`config.mk`:
```
export PLATFORM = ihp-sg13g2
export DESIGN_NAME = sorter_ctrl
export DESIGN_NICKNAME = d
export VERILOG_FILES = /design/src/rtl/sorter_ctrl.sv
export SDC_FILE = /design/constraint.sdc
export NUM_CORES = 1
export LEC_CHECK = 0
export ABC_AREA = 0
export BUFFER_PORTS_ARGS = -buffer_cell sg13g2_buf_2
export CAP_MARGIN = 5
export CELL_PAD_IN_SITES_DETAIL_PLACEMENT = 1
export CELL_PAD_IN_SITES_GLOBAL_PLACEMENT = 1
export CORE_AREA = 18 18 206 209
export CTS_CLUSTER_SIZE = 7
export DETAILED_ROUTE_END_ITERATION = 8
export DIE_AREA = 0 0 224 227
export PLACE_DENSITY = 0.78
export SLEW_MARGIN = 20
export SYNTH_ARGS = -nofsm -noshare
export SYNTH_HDL_FRONTEND = slang
export SYNTH_SLANG_ARGS = --single-unit
export TNS_END_PERCENT = 50
```
`constraint.sdc`:
```
create_clock -name clk -period 1.3 [get_ports clk]
set_input_delay 0.13 -clock clk [delete_from_list [all_inputs] [get_ports clk]]
set_output_delay 0.13 -clock clk [all_outputs]
set_load 0.05 [all_outputs]
```
`src/rtl/sorter_ctrl.sv`:
```
// sorter_ctrl: collects a QPSK/QAM16 sample frame, feeds it to an
// external sorter in groups of four, and returns the registered result.
//
// Ports:
//   clk, rst            clock, synchronous active-high reset
//   mode_in[1:0]        00 QPSK (4 samples), 01 QAM16 (16), 1x reserved
//   s_valid/s_ready     sample handshake, s_data[WIDTH-1:0]
//   srt_start, srt_M    start pulse and latched mode to the sorter
//   srt_d1..srt_d4      one group of four samples per FEED cycle
//   srt_done, srt_y     sorter completion and result
//   m_valid/m_ready     result handshake, m_data registered result
//   busy, err           not-idle flag, one-cycle error pulse
module sorter_ctrl #(
  parameter int WIDTH       = 8,
  parameter int NUM_OUTPUTS = 4,
  parameter int TIMEOUT     = 64
) (
  input  logic                         clk,
  input  logic                         rst,
  input  logic [1:0]                   mode_in,
  input  logic                         s_valid,
  output logic                         s_ready,
  input  logic [WIDTH-1:0]             s_data,
  output logic                         srt_start,
  output logic [1:0]                   srt_M,
  output logic [WIDTH-1:0]             srt_d1,
  output logic [WIDTH-1:0]             srt_d2,
  output logic [WIDTH-1:0]             srt_d3,
  output logic [WIDTH-1:0]             srt_d4,
  input  logic                         srt_done,
  input  logic [NUM_OUTPUTS*WIDTH-1:0] srt_y,
  output logic                         m_valid,
  input  logic                         m_ready,
  output logic [NUM_OUTPUTS*WIDTH-1:0] m_data,
  output logic                         busy,
  output logic                         err
);

  localparam int TW = $clog2(TIMEOUT + 1);
  localparam logic [TW-1:0] TLAST = TW'(TIMEOUT - 1);

  typedef enum logic [2:0] {
    IDLE,
    COLLECT,
    START,
    FEED,
    WAIT,
    OUT
  } state_t;

  state_t state;
  state_t nxt;

  logic [WIDTH-1:0] sbuf [16];
  logic [4:0]       idx;
  logic [TW-1:0]    tcnt;
  logic [1:0]       mode_q;

  logic       xfer;
  logic       qam;
  logic       col_last;
  logic       feed_last;
  logic       t_exp;
  logic       err_set;
  logic [3:0] gbase;

  assign xfer = s_valid & s_ready;
  assign qam  = (mode_q == 2'b01);

  // The index counts samples while collecting and then groups
  // while feeding; both phases start it from zero.
  assign col_last  = qam ? (idx == 5'd15) : (idx == 5'd3);
  assign feed_last = qam ? (idx == 5'd3) : (idx == 5'd0);
  assign gbase     = {idx[1:0], 2'b00};

  assign t_exp = (tcnt == TLAST) & ~srt_done;

  assign err_set =
    ((state == IDLE) & s_valid & mode_in[1]) |
    ((state == WAIT) & t_exp);

  // State register
  always_ff @(posedge clk) begin
    if (rst) begin
      state <= IDLE;
    end else begin
      state <= nxt;
    end
  end

  // Next-state logic
  always_comb begin
    nxt = state;
    unique case (state)
      IDLE: begin
        if (xfer) nxt = COLLECT;
      end
      COLLECT: begin
        if (xfer && col_last) nxt = START;
      end
      START: begin
        nxt = FEED;
      end
      FEED: begin
        if (feed_last) nxt = WAIT;
      end
      WAIT: begin
        if (srt_done) nxt = OUT;
        else if (t_exp) nxt = IDLE;
      end
      OUT: begin
        if (m_ready) nxt = IDLE;
      end
      default: nxt = IDLE;
    endcase
  end

  // Outputs; everything is forced low while reset is held
  always_comb begin
    s_ready   = 1'b0;
    srt_start = 1'b0;
    srt_M     = 2'b00;
    srt_d1    = '0;
    srt_d2    = '0;
    srt_d3    = '0;
    srt_d4    = '0;
    m_valid   = 1'b0;
    busy      = 1'b0;
    if (!rst) begin
      busy = (state != IDLE);
      unique case (state)
        IDLE: begin
          s_ready = ~mode_in[1];
        end
        COLLECT: begin
          s_ready = 1'b1;
        end
        START: begin
          srt_start = 1'b1;
          srt_M     = mode_q;
        end
        FEED: begin
          srt_M  = mode_q;
          srt_d1 = sbuf[gbase];
          srt_d2 = sbuf[gbase + 4'd1];
          srt_d3 = sbuf[gbase + 4'd2];
          srt_d4 = sbuf[gbase + 4'd3];
        end
        WAIT: begin
          srt_M = mode_q;
        end
        OUT: begin
          srt_M   = mode_q;
          m_valid = 1'b1;
        end
        default: ;
      endcase
    end
  end

  // Sample buffer; stale contents are harmless since the
  // index restarts at zero for every frame.
  always_ff @(posedge clk) begin
    if (xfer) begin
      sbuf[idx[3:0]] <= s_data;
    end
  end

  // Counters, mode latch, result register, error pulse
  always_ff @(posedge clk) begin
    if (rst) begin
      idx    <= '0;
      tcnt   <= '0;
      mode_q <= 2'b00;
      m_data <= '0;
      err    <= 1'b0;
    end else begin
      err <= err_set;
      unique case (state)
        IDLE: begin
          tcnt <= '0;
          if (xfer) begin
            mode_q <= mode_in;
            idx    <= 5'd1;
          end
        end
        COLLECT: begin
          if (xfer) begin
            idx <= col_last ? 5'd0 : idx + 5'd1;
          end
        end
        START: begin
          idx <= 5'd0;
        end
        FEED: begin
          idx  <= feed_last ? 5'd0 : idx + 5'd1;
          tcnt <= '0;
        end
        WAIT: begin
          idx <= 5'd0;
          if (srt_done) begin
            m_data <= srt_y;
            tcnt   <= '0;
          end else if (t_exp) begin
            tcnt <= '0;
          end else begin
            tcnt <= tcnt + TW'(1);
          end
        end
        OUT: begin
          tcnt <= '0;
          if (m_ready) idx <= 5'd0;
        end
        default: begin
          idx  <= 5'd0;
          tcnt <= '0;
        end
      endcase
    end
  end

endmodule

```
==> results of run 1 <==
-- critical path, cell delays in order, from the launching register on --
cell and delay (ns):
dfrbpq_2 0.22, buf_8 0.10, buf_1 0.09, mux4_1 0.27
and2_1 0.12, buf_8 0.09
-- through the flow --
step | util | std cells | setup TNS, ns | cell area (um2)
after floorplan | - | 855 | 0 | 16600
after global placement | 0.507 | 989 | 0 | 18000
after detailed placement | 0.507 | 989 | 0 | 18000
after CTS | 0.592 | 1098 | -5.29 | 21000
after global routing | 0.598 | 1106 | -8.46 | 21200
final | 0.598 | 1106 | -2.35 | 21200
-- worst paths after layout --
| path | to | start | slack, ns | cells past startpoint |
|---|---|---|---|---|
| min | sbuf[6][7]$_DFFE_PP_ | s_data[7] | 0.03 | 2 |
| max | srt_d4[0] | idx[0]$_SDFFE_PP0P_ | -0.08 | 5 |
| max reg2reg | sbuf[8][0]$_DFFE_PP_ | state[2]$_SDFFE_PP0P_ | -0.01 | 9 |
| min reg2reg | tcnt[6]$_SDFFE_PP0N_ | tcnt[6]$_SDFFE_PP0N_ | 0.28 | 2 |
-- final cells by class --
type                            instances  area [um2]  share of cell area
Clock buffer                           49        1500              0.0710
Clock inverter                         12        65.3             0.00308
Inverter                                9        50.8             0.00240
Multi-Input combinational cell        418        5920               0.279
Sequential cell                       180        8830               0.416
Tie cell                              180        1310              0.0616
Timing Repair Buffer                  258        3520               0.166
-- state kept, by name (all words and copies together), names as in the netlist, named ones only --
| signal | flops |
|---|---|
| idx | 5 |
| state | 3 |
| sbuf | 128 |
| tcnt | 7 |
| err | 1 |
| mode_q | 2 |
| m_data | 32 |
-- Yosys cell counts, types with 9 or more instances --
cell type	number	area (um2)
buf_2	19	172
nor2_1	31	225
buf_1	42	305
mux2_1	132	2400
nand2_1	80	581
a21oi_1	43	390
nor3_1	11	99.8
dfrbpq_1	180	8820
nand2b_1	9	81.6
and2_1	35	318
inv_1	9	49.0
mux4_1	32	1220
-- kinds of logic after synthesis --
logic type             after synthesis  share of synthesized area
AND/OR/NAND/NOR                    191                      0.103
flip-flops                         180                      0.575
multiplexers                       164                      0.236
buffers and inverters               77                     0.0436
AO/OA/AOI/OAI                       56                     0.0348
XOR/XNOR                             7                    0.00663
other                                1                   0.000474
-- metal layers --
metal / part of all wire / track usage
Metal3: 0.42 / 0.131
Metal4: 0.017 / 0.000957
Metal5: 0 / 0
Metal2: 0.56 / 0.225
-- timing repair --
action,CTS,global route
endpoints found under the setup margin,36,160
gates cloned,0,0
setup buffers,7,8
hold buffers,41,0
hold endpoints to repair,51,0
pin swaps,6,5
resized for setup,102,31
-- power by group --
group | total (mW) | internal (mW) | switching [mW]
clock network | 5.49 | 3.68 | 1.81
logic | 2.89 | 1.62 | 1.26
registers | 8.28 | 8.12 | 0.162
total | 16.7 | 13.4 | 3.24
==> run metrics, run 1 <==
share of cells above drive strength 1 0.222; Worst-Skew Late Latency 0.37 ns; Rel. slew slack 0.875; pre-CTS setup slack 0.0162 ns; clock slew at reported path FFs 0.03 ns; Synth Flop Type dfrbpq_1; final antenna-violating net count 0; Ports 118; Metal3 Routed Length 13,800 um; grt total ovfl 0; HPWL reported at the end of detailed placement 22,600 um; CP arrival 1.25 ns; setup violators final 43; largest net degree at the start of global routing 17; worst hold path class primary input to register; fin. max-slew vios 0; Syn Area/Cell 22.7 um2; pwr dens 786 nW/um2; Inserted Clock Buffers 49; status finished, violations left; drt drc 0; critical path type register to output port; violated checks max-fanout violations, negative setup slack; Fillers 2,061; antenna violations before repair 0; Total Routing Usage GR 0.0864; worst vdd ir 0.00983 V; max cap viols 0; site row count 50; TritonRoute pass-1 iters 4; CP Max Fanout 5; die width 224 um; final wirelength 32,500 um; buffer levels on the longest clock path 3; Mapped Cells 676; most common cell after layout, fill and taps aside tiehi; max-fanout violation count 1; P_leak 969 nW; Max Freq 0.723 GHz; vias in the first global route 6,775; TritonCTS Sinks 180; Buffers on Ports 117; fin crit period 1.38 ns; initial core utilization 0.432; Core Footprint 35,500 um2; die height 227 um; Metal4 routed WL 561 um; count of final hold-check violations 0; CTS root buffer buf_8; Metal2 wire length 18,200 um; Nets 1,143; Synth Warn # 1; CTS tree done; Vias/cell 5.40; Layout area overhead 38.3%; worst clock skew 0.00486 ns; CP Launch Type register; Hold WS 0.0323 ns; CP endpoint kind output port; most frequent cells in the layout tiehi (180), dfrbpq_1 (175), mux2_1 (132); Vias 5,977; mapped cell area 15,300 um2; FF+latch count, synth 180; DRT iter0 DRCs 199; PnR worst setup slack -0.0825 ns; # Taps 0; post-synthesis sequential area ratio 0.575; H-tree depth 5; Wirelength per Cell 29.4 um; routability cong. 0.582; first-pass GRT wire length 50,200 um; WP data required 1.17 ns; Power, Total 16.7 mW; worst slew pin tran 0.313 ns; Final Cycle Share 1.06; diodes inserted 0; unrepaired setup endpoints after global routing yes; die area 50,800 um2; synth unique cells 32
No activity file was read; power rests on OpenSTA's default activity.
==> run 2: changes to the inputs <==
BUFFER_PORTS_ARGS = -buffer_cell sg13g2_buf_4   (was -buffer_cell sg13g2_buf_2)
CORE_AREA = 30 30 218 221   (was 18 18 206 209)
CTS_CLUSTER_SIZE = unset   (was 7)
DIE_AREA = 0 0 248 251   (was 0 0 224 227)
==> run metrics, run 2 (synthesized netlist as in run 1, its figures left out) <==
Buffers on Ports 117 (unchanged); DRT iter0 DRCs 240 (+21%); grt total ovfl 0 (unchanged); Wirelength per Cell 30.1 um (+2.2%); Hold EP err$_SDFF_PP0_; register area 8830 um2 (unchanged); Total Routing Usage GR 0.0717 (-0.0147); die height 251 um (+11%); final wirelength 33,200 um (+2.1%); WP data required 1.17 ns (about the same); critical path's top delay family simple AND/OR/NAND/NOR gates; CP arrival 1.31 ns (+0.06 ns); Final Cycle Share 1.11 (+0.0429); worst path buffer plus inverter count 3 (unchanged); P_leak 950 nW (-2.0%); Max Freq 0.695 GHz (-3.9%); diodes inserted 0 (unchanged); CP dominant cell by count buf_8; Layout area overhead 41.3%; antenna violations before repair 0 (unchanged); Worst-Skew Late Latency 0.37 ns (about the same); worst hold path class primary input to register; PnR worst setup slack -0.138 ns (-0.0558 ns); r2r endpoint sbuf[11][3]$_DFFE_PP_; setup violators final 33 (-23%); area of the multi-input gates 5940 um2 (+0.28%); Ports 118 (unchanged); crit-path cells nand2b_1, or2_1, nor2_2, buf_8, buf_2, and2_1, buf_8; hold path start mode_in[1]; fin. max-slew vios 0 (unchanged); Vias/cell 5.37 (-0.68%); max reg flops 128 (unchanged); most frequent cells in the layout tiehi (180), dfrbpq_1 (175), mux2_1 (132); CTS tree done; CP endpoint kind output port; most common cell after layout, fill and taps aside tiehi; max-fanout violation count 1 (unchanged); Rel. slew slack 0.886 (+0.0112); CP Launch Type register; final antenna-violating net count 0 (unchanged); worst slew pin tran 0.285 ns (-0.0281 ns); drt drc 0 (unchanged); crit-path max cell delay 0.18 ns (-0.09 ns); FF-to-FF path depth 8 (-1); unrepaired setup endpoints after global routing yes; share of cells above drive strength 1 0.226 (+0.00382); TritonRoute pass-1 iters 5 (+1); Fillers 2,032 (-1.4%); Core Footprint 35,500 um2 (unchanged); die area 62,200 um2 (+22%); count of final hold-check violations 0 (unchanged); hold path cells 4 (+2); vias in the first global route 6,798 (+0.34%); crit path max-delay cell type dfrbpq_2; fin crit period 1.44 ns (+0.0558 ns); violated checks max-fanout violations, negative setup slack; first-pass GRT wire length 50,600 um (+0.92%); worst clock skew 0.00547 ns (+0.000613 ns); worst setup path startpoint state[2]$_SDFFE_PP0P_; status finished, violations left; CTS root buffer buf_8; Vias 5,931 (-0.77%); routability cong. 0.540 (-7.3%); Cell Count Post-Placement 987 (-0.20%); die width 248 um (+11%); site row count 50 (unchanged); initial core utilization 0.432 (unchanged); max cap viols 0 (unchanged); clock slew at reported path FFs 0.03 ns (about the same); # Taps 0 (unchanged); HPWL reported at the end of detailed placement 23,600 um (+4.5%); Inserted Clock Buffers 49 (unchanged); r2r setup slk 0 ns (about the same); Nets 1,142 (-0.087%); critical path type register to output port; Post-Layout Cell Count 1,105 (-0.090%); TritonCTS Sinks 180 (unchanged); H-tree depth 5 (unchanged); TNS Setup -3.86 ns (-1.51 ns); largest net degree at the start of global routing 17 (unchanged); CP Max Fanout 7 (+2); worst vdd ir 0.00766 V (-22%); Power, Total 16.7 mW (+0.45%); pwr dens 773 nW/um2 (-1.7%); buffer levels on the longest clock path 3 (unchanged); RR Startpoint state[1]$_SDFFE_PP0P_
## run 2: cell types whose count changed in the layout (fill, tap and decap cells not counted), sizes merged
cell	before	now
buf	266	264
dlygate4sd3	41	42
## run 2: per-layer routing
layer   vias up  wire, um  share of wire  GRT usage
Metal3       47     14600           0.44      0.114
Metal2     2694     18300           0.55      0.179
Metal4        4       324         0.0097    0.00141
Metal5        -         8        0.00024          0
Metal1     3186         -              -          -
## run 2: through the flow
stage | utilization | instance area, um2 | hold slack [ns] | worst slack (ns)
3_5_place_dp | 0.525 | 18600 | 0.278 | 0.0331
6_report | 0.611 | 21700 | 0.0712 | -0.138
2_1_floorplan | - | 16600 | 0.236 | 0.0588
3_3_place_gp | 0.525 | 18600 | 0.267 | 0.0630
4_1_cts | 0.605 | 21400 | 0.0387 | -0.154
5_1_grt | 0.611 | 21700 | 0.0682 | -0.223
## run 2: how the worst max path moves through the flow
| stage | endpoint | cells past startpoint | slack, ns |
|---|---|---|---|
| after global placement | sbuf[9][4]$_DFFE_PP_ | 6 | 0.06 |
| after CTS | srt_d1[3] | 8 | -0.15 |
| after floorplan | srt_d3[0] | 5 | 0.06 |
| final | srt_d1[2] | 7 | -0.14 |
| after global routing | srt_d4[3] | 7 | -0.22 |
| after detailed placement | sbuf[9][3]$_DFFE_PP_ | 6 | 0.03 |
## run 2: worst min-delay path, cell delays in order
cell,delay (ns)
buf_4,0.07
nor2b_1,0.09
nand3_1,0.05
a21oi_1,0.06
## run 2: timing repair
action | 4_1_cts | 5_1_grt
setup buffers | 8 | 8
resized for setup | 68 | 32
pin swaps | 2 | 8
endpoints found under the setup margin | 37 | 176
hold buffers | 42 | 0
endpoints found under the hold margin | 60 | 0
## run 2: report_power, final
group	internal [mW]	switching (mW)
combinational	1.72	1.29
clock	3.68	1.77
sequential	8.12	0.162
total	13.5	3.22
## run 2: layout make-up
type | instances | area share
inverter | 9 | 0.00260
tie | 180 | 0.0603
clock inverter | 12 | 0.00302
timing repair buffer | 257 | 0.183
multi-input combinational | 418 | 0.274
clock buffer | 49 | 0.0695
sequential | 180 | 0.408
==> run 3: changes to the inputs <==
GPL_TIMING_DRIVEN = 0   (was unset)
==> run metrics, run 3 (synthesized netlist as in run 1, its figures left out) <==
grt total ovfl 0 (unchanged); post-route core utilization 0.626 (+0.0150); CP Launch Type register; clock power share 0.320 (-0.005); worst clock skew 0.00491 ns (-0.000565 ns); GRT Metal2 Usage 0.206 (+0.0268); Nets 1,152 (+0.88%); Placed Area 18,400 um2 (-1.2%); share of cells above drive strength 1 0.260 (+0.0338); hold path cells 3 (-1); fin crit period 1.56 ns (+0.123 ns); most common cell after layout, fill and taps aside tiehi; Max Freq 0.640 GHz (-7.9%); Total Routing Usage GR 0.0792 (+0.00747); worst slew pin tran 0.296 ns (+0.0106 ns); fin. max-slew vios 0 (unchanged); Ports 118 (unchanged); routability cong. 0.541 (+0.22%); max cap viols 0 (unchanged); # Taps 0 (unchanged); Reg power frac 0.486 (-0.009); setup violators final 195 (+490%); Vias 6,285 (+6.0%); die height 251 um (unchanged); antenna violations before repair 0 (unchanged); max reg flops 128 (unchanged); pwr dens 774 nW/um2 (+0.17%); vias in the first global route 6,999 (+3.0%); Vias/cell 5.64 (+5.0%); GR peak layer Metal2; first-pass GRT wire length 54,900 um (+8.3%); CP endpoint kind output port; final antenna-violating net count 0 (unchanged); Power, Total 17.2 mW (+2.6%); status finished, violations left; CTS root buffer buf_8; PnR worst setup slack -0.262 ns (-0.123 ns); NetSw 3.42 mW (+6.2%); Layout area overhead 44.8%; diodes inserted 0 (unchanged); Switching Share 0.199 (+0.00676); worst vdd ir 0.0153 V (+100%); violated checks max-fanout violations, negative setup slack; die width 248 um (unchanged); clock slew at reported path FFs 0.03 ns (about the same); worst hold path class primary input to register; Metal4 Track Usage GR 0.000775 (-0.000634); buffer levels on the longest clock path 3 (unchanged); die area 62,200 um2 (unchanged); critical path type register to output port; unrepaired setup endpoints after global routing yes; DRT iter0 DRCs 342 (+43%); Worst-Skew Late Latency 0.37 ns (about the same); Final Cycle Share 1.20 (+0.0949); initial core utilization 0.432 (unchanged); Core Footprint 35,500 um2 (unchanged); most frequent cells in the layout tiehi (180), dfrbpq_1 (175), mux2_1 (132); count of final hold-check violations 0 (unchanged); largest net degree at the start of global routing 17 (unchanged); final wirelength 37,900 um (+14%); P_leak 932 nW (-1.9%); Rel. slew slack 0.882 (-0.00425); Combinational Power Share 0.194 (+0.014); CP arrival 1.43 ns (+0.12 ns); TritonCTS Sinks 180 (unchanged); max-fanout violation count 1 (unchanged); TritonRoute pass-1 iters 4 (-1); H-tree depth 5 (unchanged); Wirelength per Cell 34.0 um (+13%); Fillers 1,984 (-2.4%); grt Metal3 use 0.120 (+0.00617); FF-to-FF path depth 10 (+2); CTS tree done; WP data required 1.17 ns (about the same); HPWL reported at the end of detailed placement 25,700 um (+8.6%); drt drc 0 (unchanged); Inserted Clock Buffers 49 (unchanged); final instance area 22,200 um2 (+2.5%); site row count 50 (unchanged); Buffers on Ports 108 (-7.7%); P_int 13.8 mW (+1.8%); CP Max Fanout 4 (-3)
-- run 3: cell types whose count changed in the layout (fill, tap and decap cells not counted), moves of 7 or more --
| cell | delta |
|---|---|
| dlygate4sd3_1 | -8 |
| a21oi_1 | -12 |
| buf_8 | +21 |
| buf_1 | +12 |
| nand2_2 | +8 |
| buf_2 | -7 |
| nand2_1 | -8 |
| buf_4 | -12 |
| a21oi_2 | +12 |
-- run 3: repair_timing --
item                       4_1_cts  5_1_grt
hold endpoints to repair        34        0
setup buffers                   22       17
setup endpoints to repair      211      210
pin swaps                       11       15
hold buffers                    34        0
gates resized for setup        139       87
-- run 3: through the flow --
| stage | hold WS, ns | instances | worst slack (ns) | TNS, ns |
|---|---|---|---|---|
| finish | 0.0683 | 1115 | -0.262 | -18.86 |
| floorplan | 0.236 | 855 | 0.0588 | 0 |
| CTS | 0.0102 | 1104 | -0.261 | -8.83 |
| detailed placement | 0.276 | 993 | -0.692 | -54.54 |
| global placement | 0.269 | 963 | -0.295 | -17.07 |
| global route | 0.0462 | 1115 | -0.345 | -31.90 |
-- run 3: final timing paths --
check | from | to | slack (ns)
setup / recovery | state[1]$_SDFFE_PP0P_ | srt_d1[7] | -0.26
hold / removal | rst | idx[4]$_SDFFE_PP0P_ | 0.07
setup reg to reg | state[2]$_SDFFE_PP0P_ | sbuf[8][0]$_DFFE_PP_ | -0.16
hold reg to reg | tcnt[6]$_SDFFE_PP0N_ | tcnt[6]$_SDFFE_PP0N_ | 0.28
-- run 3: layout make-up --
type	instances	area, um2	share of cell area
multi-input combinational	418	6070	0.274
clock inverter	12	65.3	0.00294
inverter	9	56.2	0.00253
clock buffer	49	1500	0.0678
timing repair buffer	206	3380	0.152
sequential	180	8830	0.398
buffer	61	974	0.0439
tie	180	1310	0.0589
-- run 3: routing by layer --
metal	vias up	wire length [um]
Metal5	-	0
Metal4	0	851
Metal3	71	15700
Metal2	2993	21400
Metal1	3221	-
-- run 3: power by group through the flow --
stage	Sequential [mW]	Clock (mW)	Combinational, mW
after floorplan	8.46	0	1.90
after global placement	8.32	0	2.63
after detailed placement	8.33	0	2.71
after CTS	8.34	5.52	3.00
after global routing	8.37	5.81	3.50
final	8.34	5.50	3.33
-- run 3: critical path, cell delays in order, from the launching register on --
cell and delay, ns:
dfrbpq_1 0.18, buf_8 0.08, nand2b_1 0.09, or2_1 0.16, nor2_2 0.08, buf_8 0.11, buf_2 0.09, buf_8 0.07
and2_2 0.11, buf_8 0.09
